$ cat config.mk
export PLATFORM = asap7
export DESIGN_NAME = enc_reader_flat
export DESIGN_NICKNAME = d
export VERILOG_FILES = /design/src/rtl/enc_reader_if.sv /design/src/rtl/enc_reader.sv /design/src/flat_wrapper.sv
export SDC_FILE = /design/constraint.sdc
export NUM_CORES = 1
export LEC_CHECK = 0
export ABC_AREA = 1
export BUFFER_PORTS_ARGS = -buffer_cell BUFx2_ASAP7_75t_R
export CAP_MARGIN = 20
export CORE_MARGIN = 1
export CORE_UTILIZATION = 63
export CORNER = BC
export CTS_CLUSTER_SIZE = 28
export DETAILED_ROUTE_END_ITERATION = 12
export PLACE_DENSITY = 0.86
export SKIP_CTS_REPAIR_TIMING = 1
export SYNTH_ARGS = -nofsm -noshare
export SYNTH_HDL_FRONTEND = slang
export SYNTH_SLANG_ARGS = --single-unit
$ cat constraint.sdc
# times in ps, capacitances in fF
create_clock -name clk -period 320 [get_ports clk]
set_input_delay 64 -clock clk [delete_from_list [all_inputs] [get_ports clk]]
set_output_delay 64 -clock clk [all_outputs]
set_load 1 [all_outputs]
$ cat src/rtl/enc_reader_if.sv
// -----------------------------------------------------------------------------
// enc_reader_if
//
// Controller-side handshake of the ENC28J60 register read engine.
//
//   run_req    : start request, level-sampled while the reader is idle
//   opcode     : SPI opcode (000 = RCR), captured at accept
//   read_addr  : register address, captured at accept
//   dummy_byte : 1 = clock one dummy byte before data (MAC/MII registers)
//   read_data  : last received byte
//   read_valid : one-cycle pulse, read_data freshly updated
//   busy       : transaction in progress
//
// master = controller FSM side, slave = enc_reader side.
// -----------------------------------------------------------------------------
interface enc_reader_if;
  logic       run_req;
  logic [2:0] opcode;
  logic [4:0] read_addr;
  logic       dummy_byte;
  logic [7:0] read_data;
  logic       read_valid;
  logic       busy;

  modport master (
    output run_req, opcode, read_addr, dummy_byte,
    input  read_data, read_valid, busy
  );

  modport slave (
    input  run_req, opcode, read_addr, dummy_byte,
    output read_data, read_valid, busy
  );
endinterface

$ cat src/rtl/enc_reader.sv
// -----------------------------------------------------------------------------
// enc_reader
//
// SPI mode-0 master that reads one register byte from an ENC28J60.
// Frame: SS low, command byte {opcode, read_addr}, optional dummy byte
// (MAC/MII registers), one data byte shifted in from MISO MSB first, SS high.
//
// Every SPI bit is split into four phases of PHASE_CYCLES clk cycles each:
//   A: SCLK=0, MOSI takes the new bit
//   B: SCLK=1            C: SCLK=1 (MISO sampled on the edge ending C)
//   D: SCLK=0
// START and STOP framing also use four phases so that SS has set-up and
// hold time around the first and last SCLK edge.
//
// Ports:
//   clk        : system clock, all logic on posedge
//   rst        : asynchronous active-high reset
//   ctl        : controller handshake (enc_reader_if.slave)
//   SCLK       : SPI clock, idle low
//   MOSI       : SPI data out
//   MISO       : SPI data in
//   SS         : SPI chip select, active low
//
// All pin outputs are registered: the next-state logic decides which
// state/phase/bit the machine will be in after the edge, and the pin values
// for that slot are registered on the same edge.
// -----------------------------------------------------------------------------
module enc_reader #(
  parameter int PHASE_CYCLES = 1
) (
  input  logic         clk,
  input  logic         rst,
  enc_reader_if.slave  ctl,
  output logic         SCLK,
  output logic         MOSI,
  input  logic         MISO,
  output logic         SS
);

  typedef enum logic [2:0] {
    ST_IDLE,
    ST_START,
    ST_CMD,
    ST_DUMMY,
    ST_RECV,
    ST_STOP
  } state_t;

  typedef enum logic [1:0] {
    PH_A,
    PH_B,
    PH_C,
    PH_D
  } phase_t;

  // Phase-length counter width; a 1-bit counter is kept even for
  // PHASE_CYCLES=1 so the code needs no special case.
  localparam int             PCW     = (PHASE_CYCLES > 1) ? $clog2(PHASE_CYCLES) : 1;
  localparam logic [PCW-1:0] PC_LAST = PCW'(PHASE_CYCLES - 1);

  // State registers
  state_t         r_state;
  phase_t         r_phase;
  logic [PCW-1:0] r_pcnt;
  logic [2:0]     r_bit;      // bit index within the current byte, 7..0

  // Transaction context captured at accept
  logic [7:0]     r_cmd;
  logic           r_dummy;

  // Datapath / output registers
  logic [7:0]     r_shift;
  logic [7:0]     r_read_data;
  logic           r_read_valid;
  logic           r_busy;
  logic           r_sclk;
  logic           r_mosi;
  logic           r_ss;

  // Next-state and decoded strobes
  state_t         w_nxt_state;
  phase_t         w_nxt_phase;
  logic [PCW-1:0] w_nxt_pcnt;
  logic [2:0]     w_nxt_bit;
  logic           w_accept;
  logic           w_phase_end;
  logic           w_sample;
  logic           w_done;

  // Pin values for the slot being entered
  logic           w_ss;
  logic           w_sclk;
  logic           w_mosi;

  // ---------------------------------------------------------------------------
  // Sequencing: state / phase / bit counters
  // ---------------------------------------------------------------------------
  always_comb begin
    // NOTE: every signal gets a default first so no path leaves it unassigned;
    // a missing default in combinational logic infers a latch.
    w_nxt_state = r_state;
    w_nxt_phase = r_phase;
    w_nxt_pcnt  = r_pcnt;
    w_nxt_bit   = r_bit;

    w_accept    = (r_state == ST_IDLE) && ctl.run_req;
    w_phase_end = (r_pcnt == PC_LAST);
    // Only the data byte is kept; command and dummy bytes never load r_shift.
    w_sample    = (r_state == ST_RECV) && (r_phase == PH_C) && w_phase_end;
    w_done      = (r_state == ST_STOP) && (r_phase == PH_D) && w_phase_end;

    if (r_state == ST_IDLE) begin
      w_nxt_pcnt  = '0;
      w_nxt_phase = PH_A;
      w_nxt_bit   = 3'd7;
      if (ctl.run_req) begin
        w_nxt_state = ST_START;
      end
    end else if (!w_phase_end) begin
      w_nxt_pcnt = r_pcnt + 1'b1;
    end else begin
      w_nxt_pcnt  = '0;
      w_nxt_phase = phase_t'(r_phase + 2'd1);   // D wraps to A
      if (r_phase == PH_D) begin
        case (r_state)
          ST_START: w_nxt_state = ST_CMD;
          ST_CMD, ST_DUMMY, ST_RECV: begin
            // Decrement wraps 0 -> 7, which is the first bit of the next byte.
            w_nxt_bit = r_bit - 3'd1;
            if (r_bit == 3'd0) begin
              if (r_state == ST_CMD) begin
                w_nxt_state = r_dummy ? ST_DUMMY : ST_RECV;
              end else if (r_state == ST_DUMMY) begin
                w_nxt_state = ST_RECV;
              end else begin
                w_nxt_state = ST_STOP;
              end
            end
          end
          ST_STOP: w_nxt_state = ST_IDLE;
          default: w_nxt_state = ST_IDLE;
        endcase
      end
    end
  end

  // ---------------------------------------------------------------------------
  // Pin values for the slot the machine enters on the next edge
  // ---------------------------------------------------------------------------
  always_comb begin
    w_ss   = 1'b1;
    w_sclk = 1'b0;
    w_mosi = 1'b0;
    case (w_nxt_state)
      ST_START: begin
        // SS falls half-way through START: set-up time before the first SCLK.
        w_ss = (w_nxt_phase == PH_A) || (w_nxt_phase == PH_B);
      end
      ST_CMD: begin
        w_ss   = 1'b0;
        w_sclk = (w_nxt_phase == PH_B) || (w_nxt_phase == PH_C);
        // The bit index only moves at the D->A boundary, so MOSI is
        // constant across B, C and D of a bit.
        w_mosi = r_cmd[w_nxt_bit];
      end
      ST_DUMMY, ST_RECV: begin
        w_ss   = 1'b0;
        w_sclk = (w_nxt_phase == PH_B) || (w_nxt_phase == PH_C);
      end
      ST_STOP: begin
        // SS held low for two phases after the last SCLK fall (hold time).
        w_ss = (w_nxt_phase == PH_C) || (w_nxt_phase == PH_D);
      end
      default: begin
        w_ss = 1'b1;
      end
    endcase
  end

  // ---------------------------------------------------------------------------
  // Registers
  // ---------------------------------------------------------------------------
  always_ff @(posedge clk or posedge rst) begin
    if (rst) begin
      // NOTE: the capture and shift registers are reset as well, so read_data
      // and the latched command are never X after reset.
      r_state      <= ST_IDLE;
      r_phase      <= PH_A;
      r_pcnt       <= '0;
      r_bit        <= 3'd7;
      r_cmd        <= '0;
      r_dummy      <= 1'b0;
      r_shift      <= '0;
      r_read_data  <= '0;
      r_read_valid <= 1'b0;
      r_busy       <= 1'b0;
      r_sclk       <= 1'b0;
      r_mosi       <= 1'b0;
      r_ss         <= 1'b1;
    end else begin
      // NOTE: non-blocking assignments so every register samples the values
      // from before this edge, regardless of statement order.
      r_state      <= w_nxt_state;
      r_phase      <= w_nxt_phase;
      r_pcnt       <= w_nxt_pcnt;
      r_bit        <= w_nxt_bit;
      r_sclk       <= w_sclk;
      r_mosi       <= w_mosi;
      r_ss         <= w_ss;
      r_read_valid <= w_done;
      r_busy       <= (w_nxt_state != ST_IDLE);

      // Inputs are only looked at on the accept edge; later changes on the
      // controller side cannot disturb a running frame.
      if (w_accept) begin
        r_cmd   <= {ctl.opcode, ctl.read_addr};
        r_dummy <= ctl.dummy_byte;
      end

      if (w_sample) begin
        r_shift <= {r_shift[6:0], MISO};
      end

      if (w_done) begin
        r_read_data <= r_shift;
      end
    end
  end

  // ---------------------------------------------------------------------------
  // Outputs
  // ---------------------------------------------------------------------------
  assign SCLK           = r_sclk;
  assign MOSI           = r_mosi;
  assign SS             = r_ss;
  assign ctl.read_data  = r_read_data;
  assign ctl.read_valid = r_read_valid;
  assign ctl.busy       = r_busy;

endmodule

$ cat src/flat_wrapper.sv
// flat-port wrapper written by rule: the top's interface ports become plain ports
module enc_reader_flat 
#(
  parameter int PHASE_CYCLES = 1
)
  (clk, rst, SCLK, MOSI, MISO, SS, ctl_run_req, ctl_opcode, ctl_read_addr, ctl_dummy_byte, ctl_read_data, ctl_read_valid, ctl_busy);
  enc_reader_if ctl_i ();
  input  logic clk;
  input  logic rst;
  output logic SCLK;
  output logic MOSI;
  input  logic MISO;
  output logic SS;
  input wire logic [$bits(ctl_i.run_req)-1:0] ctl_run_req;
  input wire logic [$bits(ctl_i.opcode)-1:0] ctl_opcode;
  input wire logic [$bits(ctl_i.read_addr)-1:0] ctl_read_addr;
  input wire logic [$bits(ctl_i.dummy_byte)-1:0] ctl_dummy_byte;
  output wire logic [$bits(ctl_i.read_data)-1:0] ctl_read_data;
  output wire logic [$bits(ctl_i.read_valid)-1:0] ctl_read_valid;
  output wire logic [$bits(ctl_i.busy)-1:0] ctl_busy;
  assign ctl_i.run_req = ctl_run_req;
  assign ctl_i.opcode = ctl_opcode;
  assign ctl_i.read_addr = ctl_read_addr;
  assign ctl_i.dummy_byte = ctl_dummy_byte;
  assign ctl_read_data = ctl_i.read_data;
  assign ctl_read_valid = ctl_i.read_valid;
  assign ctl_busy = ctl_i.busy;
  enc_reader #(.PHASE_CYCLES(PHASE_CYCLES)) u_core (.clk(clk), .rst(rst), .ctl(ctl_i), .SCLK(SCLK), .MOSI(MOSI), .MISO(MISO), .SS(SS));
endmodule
==> results of run 1 <==
## worst register-to-register path, stage delays in order (launching register included)
cell	delay, ps
DFFASRHQNx1_ASAP7_75t_R	70
INVx3_ASAP7_75t_R	21
NOR2x1_ASAP7_75t_R	39
INVx2_ASAP7_75t_R	29
OAI21x1_ASAP7_75t_R	18
INVx2_ASAP7_75t_R	11
NAND2x2_ASAP7_75t_R	10
AOI21x1_ASAP7_75t_R	12
OAI21x1_ASAP7_75t_R	9
AOI21x1_ASAP7_75t_R	10
## power by group through the flow
stage | combinational [mW] | clock (mW) | sequential (mW)
final | 0.290 | 0.119 | 0.228
after global routing | 0.305 | 0.125 | 0.230
after CTS | 0.292 | 0.120 | 0.228
after detailed placement | 0.290 | 0 | 0.233
after global placement | 0.287 | 0 | 0.232
after floorplan | 0.259 | 0 | 0.229
## cell families (layout without fill, tap and decap cells)
family	Yosys count	in the layout	share of synthesized area [%]
simple gates	63	63	22.74
compound gates	54	54	18.62
flops	38	38	49.06
other cells	1	38	0.1490
buf+inv	53	81	9.434
## per-stage QoR
step | cell area (sq um) | power (mW) | instances | hold WS [ps] | util (%)
global route | 34.69 | 0.6595 | 322 | 34.73 | 79.30
floorplan | 30.98 | 0.4884 | 246 | 46.54 | -
global placement | 33.85 | 0.5194 | 315 | 47.58 | 77.40
finish | 34.69 | 0.6368 | 322 | 37.11 | 79.30
detailed placement | 33.85 | 0.5231 | 315 | 47.91 | 77.40
CTS | 34.69 | 0.6392 | 322 | 36.19 | 79.30
## path summary, 6_finish.rpt
check	start	end	slack [ps]	cells after the start
worst max-delay path	u_core.r_state[2]	u_core.MOSI	78	9
worst min-delay path	MISO	u_core.r_shift[0]	37	2
worst max register to register	u_core.r_state[2]	u_core.MOSI	78	9
worst min register to register	u_core.ctl.read_data[7]	u_core.ctl.read_data[7]	48	2
max in group asynchronous	rst	u_core.ctl.read_data[6]	201	3
min in group asynchronous	rst	u_core.r_shift[0]	53	2
## area by class of cell
class / count / area [sq um]
Sequential cell: 38 / 14.41
Tie cell: 38 / 1.662
Fill cell: 228 / 9.054
Tap cell: 48 / 1.400
Clock buffer: 7 / 0.8311
Timing Repair Buffer: 27 / 1.997
Multi-Input combinational cell: 117 / 12.15
Inverter: 47 / 2.245
## flip-flops by register name (all words and copies together), names as in the netlist
name,flops
u_core.SCLK,1
u_core.r_dummy,1
u_core.MOSI,1
u_core.r_bit,3
u_core.r_shift,8
u_core.SS,1
u_core.ctl.busy,1
u_core.r_state,3
u_core.ctl.read_valid,1
u_core.r_phase,2
u_core.ctl.read_data,8
u_core.r_cmd,8
## layer usage
| metal | up-vias | share of wire [%] | global-route usage [%] |
|---|---|---|---|
| M1 | 744 | - | - |
| M6 | 0 | 0 | 0 |
| M4 | 12 | 13 | 3.672 |
| M3 | 107 | 49 | 14.84 |
| M5 | 0 | 2.1 | 2.394 |
| M2 | 1014 | 35 | 17.34 |
| M7 | - | 0 | 0 |
## cell usage in the layout, fill, tap and decap left out, types with 7 or more instances in the layout
| cell type | n |
|---|---|
| TIEHIx1_ASAP7_75t_R | 38 |
| INVx1_ASAP7_75t_R | 37 |
| OAI21x1_ASAP7_75t_R | 11 |
| NAND2x1_ASAP7_75t_R | 11 |
| AND3x1_ASAP7_75t_R | 16 |
| AOI21x1_ASAP7_75t_R | 10 |
| AND2x2_ASAP7_75t_R | 7 |
| NOR2x1_ASAP7_75t_R | 14 |
| DFFASRHQNx1_ASAP7_75t_R | 38 |
| AO21x1_ASAP7_75t_R | 26 |
| BUFx2_ASAP7_75t_R | 30 |
| INVx2_ASAP7_75t_R | 8 |
==> results by group, run 1 <==
Routing
  • Sum of routed wire length over all layers: 438 um
  • Detail Route M3 WL: 215 um
  • Detailed-route vias per instance: 5.829
  • Detail Route M4 WL: 59 um
  • Avg WL per Cell: 1.360 um
  • Length of routed wiring on M2: 153 um
  • Iter 0 DRT Violations: 17
  • DRT Pass-1 Iters: 3
  • DRC Markers: 0
  • Via Count: 1877
  • Count of nets left with antenna violations after detail routing: 0

Global routing
  • Total overflow reported by the global router: 0
  • Total track usage: 7.778%
  • Via count of the first global-routing pass: 1731
  • First-pass GRT wire length: 771 um
  • Maximum number of pins on one net before global-route repair: 21

Power and ir drop
  • Cell area power density: 18360 nW/um^2
  • Combinational share of power: 45.6%
  • Worst voltage drop across the vdd grid: 4.914 mV
  • Clk pwr share: 18.7%
  • Proportion of total power due to net switching: 43.06%
  • Int Pwr: 0.3626 mW
  • Register share of total power: 35.8%
  • Net switching power: 0.2742 mW
  • Static Leak: 16.07 nW

Yosys
  • Syn avg cell area: 0.1405 sq um
  • FFs w/ async S/R, synth: 100.0%
  • Cell area after technology mapping: 29.36 sq um
  • Yosys top cell by area: DFFASRHQNx1_ASAP7_75t_R
  • Most used standard cell by instance count after synthesis: DFFASRHQNx1_ASAP7_75t_R
  • Most used DFF post-synth: DFFASRHQNx1_ASAP7_75t_R
  • Synth Instances: 209
  • Number of different library cells in the post-synthesis netlist: 24
  • Commonest cells in the netlist: 38 x DFFASRHQNx1_ASAP7_75t_R, 37 x INVx1_ASAP7_75t_R, 26 x AO21x1_ASAP7_75t_R
  • Number of warnings printed during yosys synthesis: 1
  • Biggest area contributors in the synthesized netlist: DFFASRHQNx1_ASAP7_75t_R 49%, AO21x1_ASAP7_75t_R 7.7%, INVx1_ASAP7_75t_R 5.5%
  • Top cell type's share of synthesized area: 49.06%
  • Share of synthesized area occupied by flip-flops and latches: 49.06%
  • Flip-flop and latch count after synthesis: 38

Critical path
  • Startpoint types: register
  • Crit end category: register
  • Sum of buffers and inverters on the critical path: 3
  • Family with the most delay on the worst path: flip-flops
  • Cell at the slowest stage of the critical path: DFFASRHQNx1_ASAP7_75t_R
  • Crit Path Class: reg -> reg
  • Peak per-stage delay on the critical path: 70 ps
  • Worst endpoint required time: 345 ps
  • Critical path, cell by cell: INVx3 -> NOR2x1 -> INVx2 -> OAI21x1 -> INVx2 -> NAND2x2 -> AOI21x1 -> OAI21x1 -> AOI21x1
  • Largest fanout of any net on the critical path: 13
  • CP Data Arrival Time: 267 ps

Clock tree
  • Clock sinks: 38
  • Clock tree from TritonCTS: built
  • H-Tree Level Count: 2
  • Register clock-pin slew on the reported worst setup and hold paths: 25 ps
  • Num CTS Buffers: 5
  • Insertion delay to the later sink of the worst-skew pair: 38 ps
  • Clock root buffer master: BUFx2_ASAP7_75t_R
  • Max Buffers Root-to-Sink: 2

Die
  • Die height: 8.827 um
  • Initial cell density of the core: 67.13%
  • Ports: 26
  • Core outline area: 43.74 sq um
  • Die extent in x: 8.827 um
  • Standard-cell rows: 24
  • Area of the die: 77.92 sq um

Place
  • Placer Congestion: 0.5165
  • Port Buf Inserts: 25
  • Worst slack at placement: 85.28 ps
  • HPWL after detailed placement: 349.4 um

STA
  • Final number of hold-violating endpoints: 0
  • Count of final setup violators: 0
  • Total count of max-transition violations in the final report: 0
  • Slew HR: 57.87%
  • Unrepaired setup endpoints after global routing: no
  • Part of the cycle the worst path needs: 75.53%
  • Max frequency: 4137 MHz
  • Measured slew at the worst slew-check pin: 134.8 ps
  • Setup TNS: 0 ps
  • Clock period minus worst slack: 241.7 ps
  • Final worst setup slack: 78.30 ps
  • Layout Skew: 3.161 ps

Final layout
  • Post-layout net count: 287
  • Share of cells above drive strength 1: 23.36%
  • Number of antenna repair diodes: 0
  • Signed area change from the synthesized netlist to the final layout: 18.12%

Status
  • Run status: finished, final reports clean

Hold path
  • Path class of the lowest-slack min-delay path: in -> reg

Run
  • Max-Cap Viols: 0
Power figures use the tool's default switching activity.
==> run 2: changes to the inputs <==
--- a/config.mk
+++ b/config.mk
@@ -9,11 +9,11 @@
 export BUFFER_PORTS_ARGS = -buffer_cell BUFx2_ASAP7_75t_R
 export CAP_MARGIN = 20
 export CORE_MARGIN = 1
-export CORE_UTILIZATION = 63
+export CORE_UTILIZATION = 53
 export CORNER = BC
 export CTS_CLUSTER_SIZE = 28
 export DETAILED_ROUTE_END_ITERATION = 12
-export PLACE_DENSITY = 0.86
+export PLACE_DENSITY = 0.78
 export SKIP_CTS_REPAIR_TIMING = 1
 export SYNTH_ARGS = -nofsm -noshare
 export SYNTH_HDL_FRONTEND = slang
==> constraint.sdc (replaced) <==
# times in ps, capacitances in fF
create_clock -name clk -period 200 [get_ports clk]
set_input_delay 40 -clock clk [delete_from_list [all_inputs] [get_ports clk]]
set_output_delay 40 -clock clk [all_outputs]
set_load 1 [all_outputs]
==> run 2 against run 1 <==
  * Global-route usage down 0.86 points
  * Critical path depth unchanged
  * Maximum frequency up 23%
  * Register-to-register slack worse by 75 ps
  * Sequential share of layout area down 2.4 points
  * Core utilization down 11 points
  * Hold slack worse by 26 ps
  * Sequential power up 55%
  * Combinational power up 94%
  * Total power up 74%
  * Clock power up 61%
  * Critical path type unchanged
  * Critical endpoint unchanged
  * Largest power group unchanged
==> results by group, run 2 (synthesized netlist as in run 1, its figures left out) <==
Routing
  • Length of routed wiring on M2: 160 um
  • Iter 0 DRT Violations: 40
  • Sum of routed wire length over all layers: 454 um
  • Detail Route M3 WL: 228 um
  • Count of nets left with antenna violations after detail routing: 0
  • Via Count: 1941
  • Detail Route M4 WL: 50 um
  • DRT Pass-1 Iters: 2
  • Avg WL per Cell: 1.308 um
  • Detailed-route vias per instance: 5.594
  • DRC Markers: 0

STA
  • Measured slew at the worst slew-check pin: 79.51 ps
  • Max frequency: 5080 MHz
  • Total count of max-transition violations in the final report: 0
  • Setup TNS: 0 ps
  • Clock period minus worst slack: 196.8 ps
  • Part of the cycle the worst path needs: 98.42%
  • Count of final setup violators: 0
  • Final worst setup slack: 3.165 ps
  • Final number of hold-violating endpoints: 0
  • Layout Skew: 4.048 ps
  • Slew HR: 75.15%
  • Unrepaired setup endpoints after global routing: yes

Place
  • Placed cells: 333
  • Port Buf Inserts: 25
  • Worst slack at placement: -2.144 ps
  • HPWL after detailed placement: 373.6 um
  • Placer Congestion: 0.5163
  • Dpl cell area: 35.08 sq um

Critical path
  • Worst endpoint required time: 228 ps
  • Largest fanout of any net on the critical path: 6
  • Crit end category: register
  • CP Data Arrival Time: 225 ps
  • R2R cell count: 9
  • Crit Path Class: reg -> reg
  • Startpoint types: register

Power and ir drop
  • Cell area power density: 30130 nW/um^2
  • Worst voltage drop across the vdd grid: 9.158 mV
  • Static Leak: 18.35 nW

Die
  • Ports: 26
  • Core outline area: 53.93 sq um
  • Standard-cell rows: 27
  • Area of the die: 89.17 sq um
  • Initial cell density of the core: 54.45%
  • Die extent in x: 9.443 um
  • Die height: 9.443 um

Clock tree
  • H-Tree Level Count: 2
  • Clock root buffer master: BUFx2_ASAP7_75t_R
  • Register clock-pin slew on the reported worst setup and hold paths: 28 ps
  • Insertion delay to the later sink of the worst-skew pair: 40 ps
  • Clock sinks: 38
  • Clock tree from TritonCTS: built
  • Num CTS Buffers: 5
  • Max Buffers Root-to-Sink: 2

Global routing
  • Total track usage: 6.914%
  • First-pass GRT wire length: 778 um
  • Maximum number of pins on one net before global-route repair: 17
  • Total overflow reported by the global router: 0
  • Via count of the first global-routing pass: 1808

Final layout
  • Signed area change from the synthesized netlist to the final layout: 25.37%
  • Most frequent cells in the layout: 38 x DFFASRHQNx1_ASAP7_75t_R, 38 x TIEHIx1_ASAP7_75t_R, 37 x INVx1_ASAP7_75t_R
  • Finished Layout Cells: 347
  • Number of filler cells placed in the layout: 299
  • Post-layout net count: 305
  • Number of antenna repair diodes: 0
  • Final std cell area, no fill: 36.81 sq um
  • Share of cells above drive strength 1: 29.35%

Hold path
  • Path class of the lowest-slack min-delay path: in -> async

Status
  • Run status: finished, final reports clean

Run
  • Max-Cap Viols: 0
-- run 2: changes by cell type in the layout (fill, tap and decap cells not counted), moves of 2 or more --
| cell | previous run | this run |
|---|---|---|
| NOR2x1_ASAP7_75t_R | 14 | 12 |
| NOR2x2_ASAP7_75t_R | 2 | 4 |
| BUFx3_ASAP7_75t_R | 2 | 17 |
| BUFx6f_ASAP7_75t_R | 0 | 3 |
-- run 2: worst max-delay path, stage by stage (launching register included) --
cell                     delay [ps]
DFFASRHQNx1_ASAP7_75t_R          58
NAND2x2_ASAP7_75t_R              20
NOR2x1_ASAP7_75t_R               13
OAI21x1_ASAP7_75t_R              12
BUFx6f_ASAP7_75t_R               17
INVx4_ASAP7_75t_R                 7
AO21x2_ASAP7_75t_R               20
NAND3x2_ASAP7_75t_R              15
OAI21x1_ASAP7_75t_R              11
AOI21x1_ASAP7_75t_R               9
-- run 2: final cells by class --
type / instances / area (sq um) / area share, %
clock buffer: 7 / 0.7727 / 2.099
clock inverter: 1 / 0.08748 / 0.2376
inverter: 47 / 2.245 / 6.099
multi-input combinational: 117 / 12.32 / 33.47
sequential: 38 / 14.41 / 39.13
tap: 54 / 1.575 / 4.277
tie: 38 / 1.662 / 4.515
timing repair buffer: 45 / 3.747 / 10.18
-- run 2: path summary, 6_finish.rpt --
| path | slack, ps | startpoint | end |
|---|---|---|---|
| setup / recovery | 3 | u_core.r_state[0] | u_core.MOSI |
| hold / removal | 11 | rst | u_core.ctl.read_data[0] |
| setup reg to reg | 3 | u_core.r_state[0] | u_core.MOSI |
| hold reg to reg | 48 | u_core.ctl.read_data[1] | u_core.ctl.read_data[1] |
| max in group asynchronous | 132 | rst | u_core.ctl.read_data[3] |
| min in group clk | 11 | MISO | u_core.r_shift[0] |
-- run 2: routing by layer --
layer  GRT usage (%)  share of wire, %
M7                 0                 0
M4             2.729                11
M3             13.41                50
M6                 0                 0
M5             2.707               3.3
M2             15.21                35
-- run 2: where the power goes --
| part | internal [mW] | switching (mW) | total, mW |
|---|---|---|---|
| sequential | 0.313 | 0.0414 | 0.354 |
| combinational | 0.235 | 0.329 | 0.564 |
| clock | 0.0933 | 0.0979 | 0.191 |
| total | 0.641 | 0.469 | 1.11 |
-- run 2: stage by stage --
step / hold slack (ps) / power (mW) / util (%)
2_1_floorplan: 44.88 / 0.7814 / -
3_3_place_gp: 47.62 / 0.8827 / 65.04
3_5_place_dp: 47.72 / 0.8864 / 65.04
4_1_cts: 10.78 / 1.073 / 66.64
5_1_grt: 8.836 / 1.154 / 68.26
6_report: 10.71 / 1.109 / 68.26
==> run 3: changes to the inputs <==
==> constraint.sdc (replaced) <==
# times in ps, capacitances in fF
create_clock -name clk -period 200 [get_ports clk]
set_input_delay 0 -clock clk [delete_from_list [all_inputs] [get_ports clk]]
set_output_delay 0 -clock clk [all_outputs]
set_load 1 [all_outputs]
==> run 3 against run 2 <==
  * Cell count grew 8.9%
  * Setup slack improved by 0.061 ps
  * Cell area increased by 5.9%
  * Register-to-register slack hardly changed
  * Highest routed layer unchanged
  * Global-route usage up 0.24 points
==> results by group, run 3 (synthesized netlist as in run 1, its figures left out) <==
STA
  • Unrepaired setup endpoints after global routing: yes
  • Slew HR: 83.79%
  • Layout Skew: 3.119 ps
  • Max frequency: 5082 MHz
  • Count of final setup violators: 0
  • Measured slew at the worst slew-check pin: 51.86 ps
  • Part of the cycle the worst path needs: 98.39%
  • Final number of hold-violating endpoints: 0
  • Total count of max-transition violations in the final report: 0
  • Clock period minus worst slack: 196.8 ps

Critical path
  • Sum of buffers and inverters on the critical path: 2
  • Most common cell on crit path: OAI21x1_ASAP7_75t_R
  • Critical path, cell by cell: NAND2x2 -> NOR2x1 -> OAI21x1 -> BUFx6f -> INVx4 -> AO21x2 -> NAND3x2 -> OAI21x1 -> AOI21x1
  • Peak per-stage delay on the critical path: 58 ps
  • Crit end category: register
  • Cell at the slowest stage of the critical path: DFFASRHQNx1_ASAP7_75t_R
  • Crit Path Class: reg -> reg
  • CP Data Arrival Time: 224 ps
  • Largest fanout of any net on the critical path: 6
  • Family with the most delay on the worst path: flip-flops
  • Startpoint types: register
  • Worst endpoint required time: 227 ps

Global routing
  • Total track usage: 7.151%
  • Total overflow reported by the global router: 0
  • First-pass GRT wire length: 804 um
  • Via count of the first global-routing pass: 1801
  • Maximum number of pins on one net before global-route repair: 17

Power and ir drop
  • Proportion of total power due to net switching: 42.05%
  • Combinational share of power: 51.2%
  • Register share of total power: 31.6%
  • Static Leak: 19.73 nW
  • Final total power: 1.122 mW
  • Clk pwr share: 17.2%
  • Net switching power: 0.4717 mW
  • Int Pwr: 0.6500 mW
  • Worst voltage drop across the vdd grid: 7.121 mV
  • Cell area power density: 28780 nW/um^2

Clock tree
  • Clock tree from TritonCTS: built
  • H-Tree Level Count: 2
  • Register clock-pin slew on the reported worst setup and hold paths: 25 ps
  • Clock sinks: 38
  • Num CTS Buffers: 5
  • Max Buffers Root-to-Sink: 2
  • Insertion delay to the later sink of the worst-skew pair: 38 ps
  • Clock root buffer master: BUFx2_ASAP7_75t_R

Routing
  • Via Count: 2157
  • DRT Pass-1 Iters: 4
  • Count of nets left with antenna violations after detail routing: 0
  • Detailed-route vias per instance: 5.706
  • Iter 0 DRT Violations: 39
  • Sum of routed wire length over all layers: 530 um
  • Avg WL per Cell: 1.402 um
  • DRC Markers: 0

Place
  • Dpl cell area: 35.08 sq um
  • Port Buf Inserts: 25
  • HPWL after detailed placement: 375 um
  • Placer Congestion: 0.5100

Die
  • Die height: 9.443 um
  • Core outline area: 53.93 sq um
  • Die extent in x: 9.443 um
  • Standard-cell rows: 27
  • Ports: 26
  • Area of the die: 89.17 sq um
  • Initial cell density of the core: 54.45%

Status
  • Run status: finished, final reports clean

Final layout
  • Final core utilization: 72.26%
  • Number of antenna repair diodes: 0
  • Most frequent cells in the layout: 64 x BUFx2_ASAP7_75t_R, 38 x DFFASRHQNx1_ASAP7_75t_R, 38 x TIEHIx1_ASAP7_75t_R
  • Post-layout net count: 337
  • Share of cells above drive strength 1: 35.80%
  • Signed area change from the synthesized netlist to the final layout: 32.72%
  • Leading cell type in the layout, fill and taps excluded: BUFx2_ASAP7_75t_R
  • Number of filler cells placed in the layout: 298
  • Final std cell area, no fill: 38.97 sq um

Run
  • Max-Cap Viols: 0

Hold path
  • Path class of the lowest-slack min-delay path: in -> reg
run 3: worst paths after layout:
| kind | from | endpoint | slack (ps) | cells past startpoint |
|---|---|---|---|---|
| setup reg to reg | u_core.r_state[0] | u_core.MOSI | 3 | 9 |
| hold reg to reg | u_core.ctl.read_data[1] | u_core.ctl.read_data[1] | 49 | 2 |
| min in group asynchronous | rst | u_core.SS | 11 | 5 |
| max in group asynchronous | rst | u_core.r_bit[0] | 139 | 6 |
| hold / removal | ctl_run_req | u_core.r_cmd[7] | 5 | 4 |
| setup / recovery | u_core.r_state[0] | u_core.MOSI | 3 | 9 |
run 3: area by class of cell:
cell class,instances,area [sq um],share of cell area [%]
repair buffers,77,5.992,15.38
clock buffers,7,0.8311,2.132
inverters,47,2.245,5.761
well taps,54,1.575,4.040
tie cells,38,1.662,4.265
flip-flops and latches,38,14.41,36.96
multi-input cells,117,12.26,31.46
run 3: routing by layer:
layer / up-vias / track usage (%) / wire (um)
M7: - / 0 / 0
M6: 0 / 0 / 0
M5: 0 / 2.368 / 13
M4: 15 / 2.729 / 46
M3: 110 / 13.87 / 275
M2: 1188 / 16.20 / 195
M1: 844 / - / -
run 3: worst min-delay path, stage by stage:
cell	delay, ps
BUFx2_ASAP7_75t_R	18
AND3x1_ASAP7_75t_R	15
BUFx2_ASAP7_75t_R	12
AO21x1_ASAP7_75t_R	12
run 3: power by group through the flow:
| stage | registers, mW | logic (mW) | clock network [mW] |
|---|---|---|---|
| detailed placement | 0.363 | 0.525 | 0 |
| CTS | 0.355 | 0.526 | 0.195 |
| finish | 0.355 | 0.574 | 0.193 |
| global route | 0.359 | 0.600 | 0.203 |
| global placement | 0.362 | 0.520 | 0 |
| floorplan | 0.366 | 0.415 | 0 |
run 3: stage by stage:
| step | setup TNS, ps | instances | hold WS [ps] | worst slack, ps |
|---|---|---|---|---|
| floorplan | 0 | 246 | 4.884 | 5.191 |
| global placement | -0.7065 | 333 | 12.77 | -0.7065 |
| detailed placement | -0.5827 | 333 | 12.69 | -0.5827 |
| CTS | -6.408 | 340 | -30.69 | -5.003 |
| global route | -3.126 | 378 | 3.543 | -3.126 |
| finish | 0 | 378 | 4.973 | 3.226 |
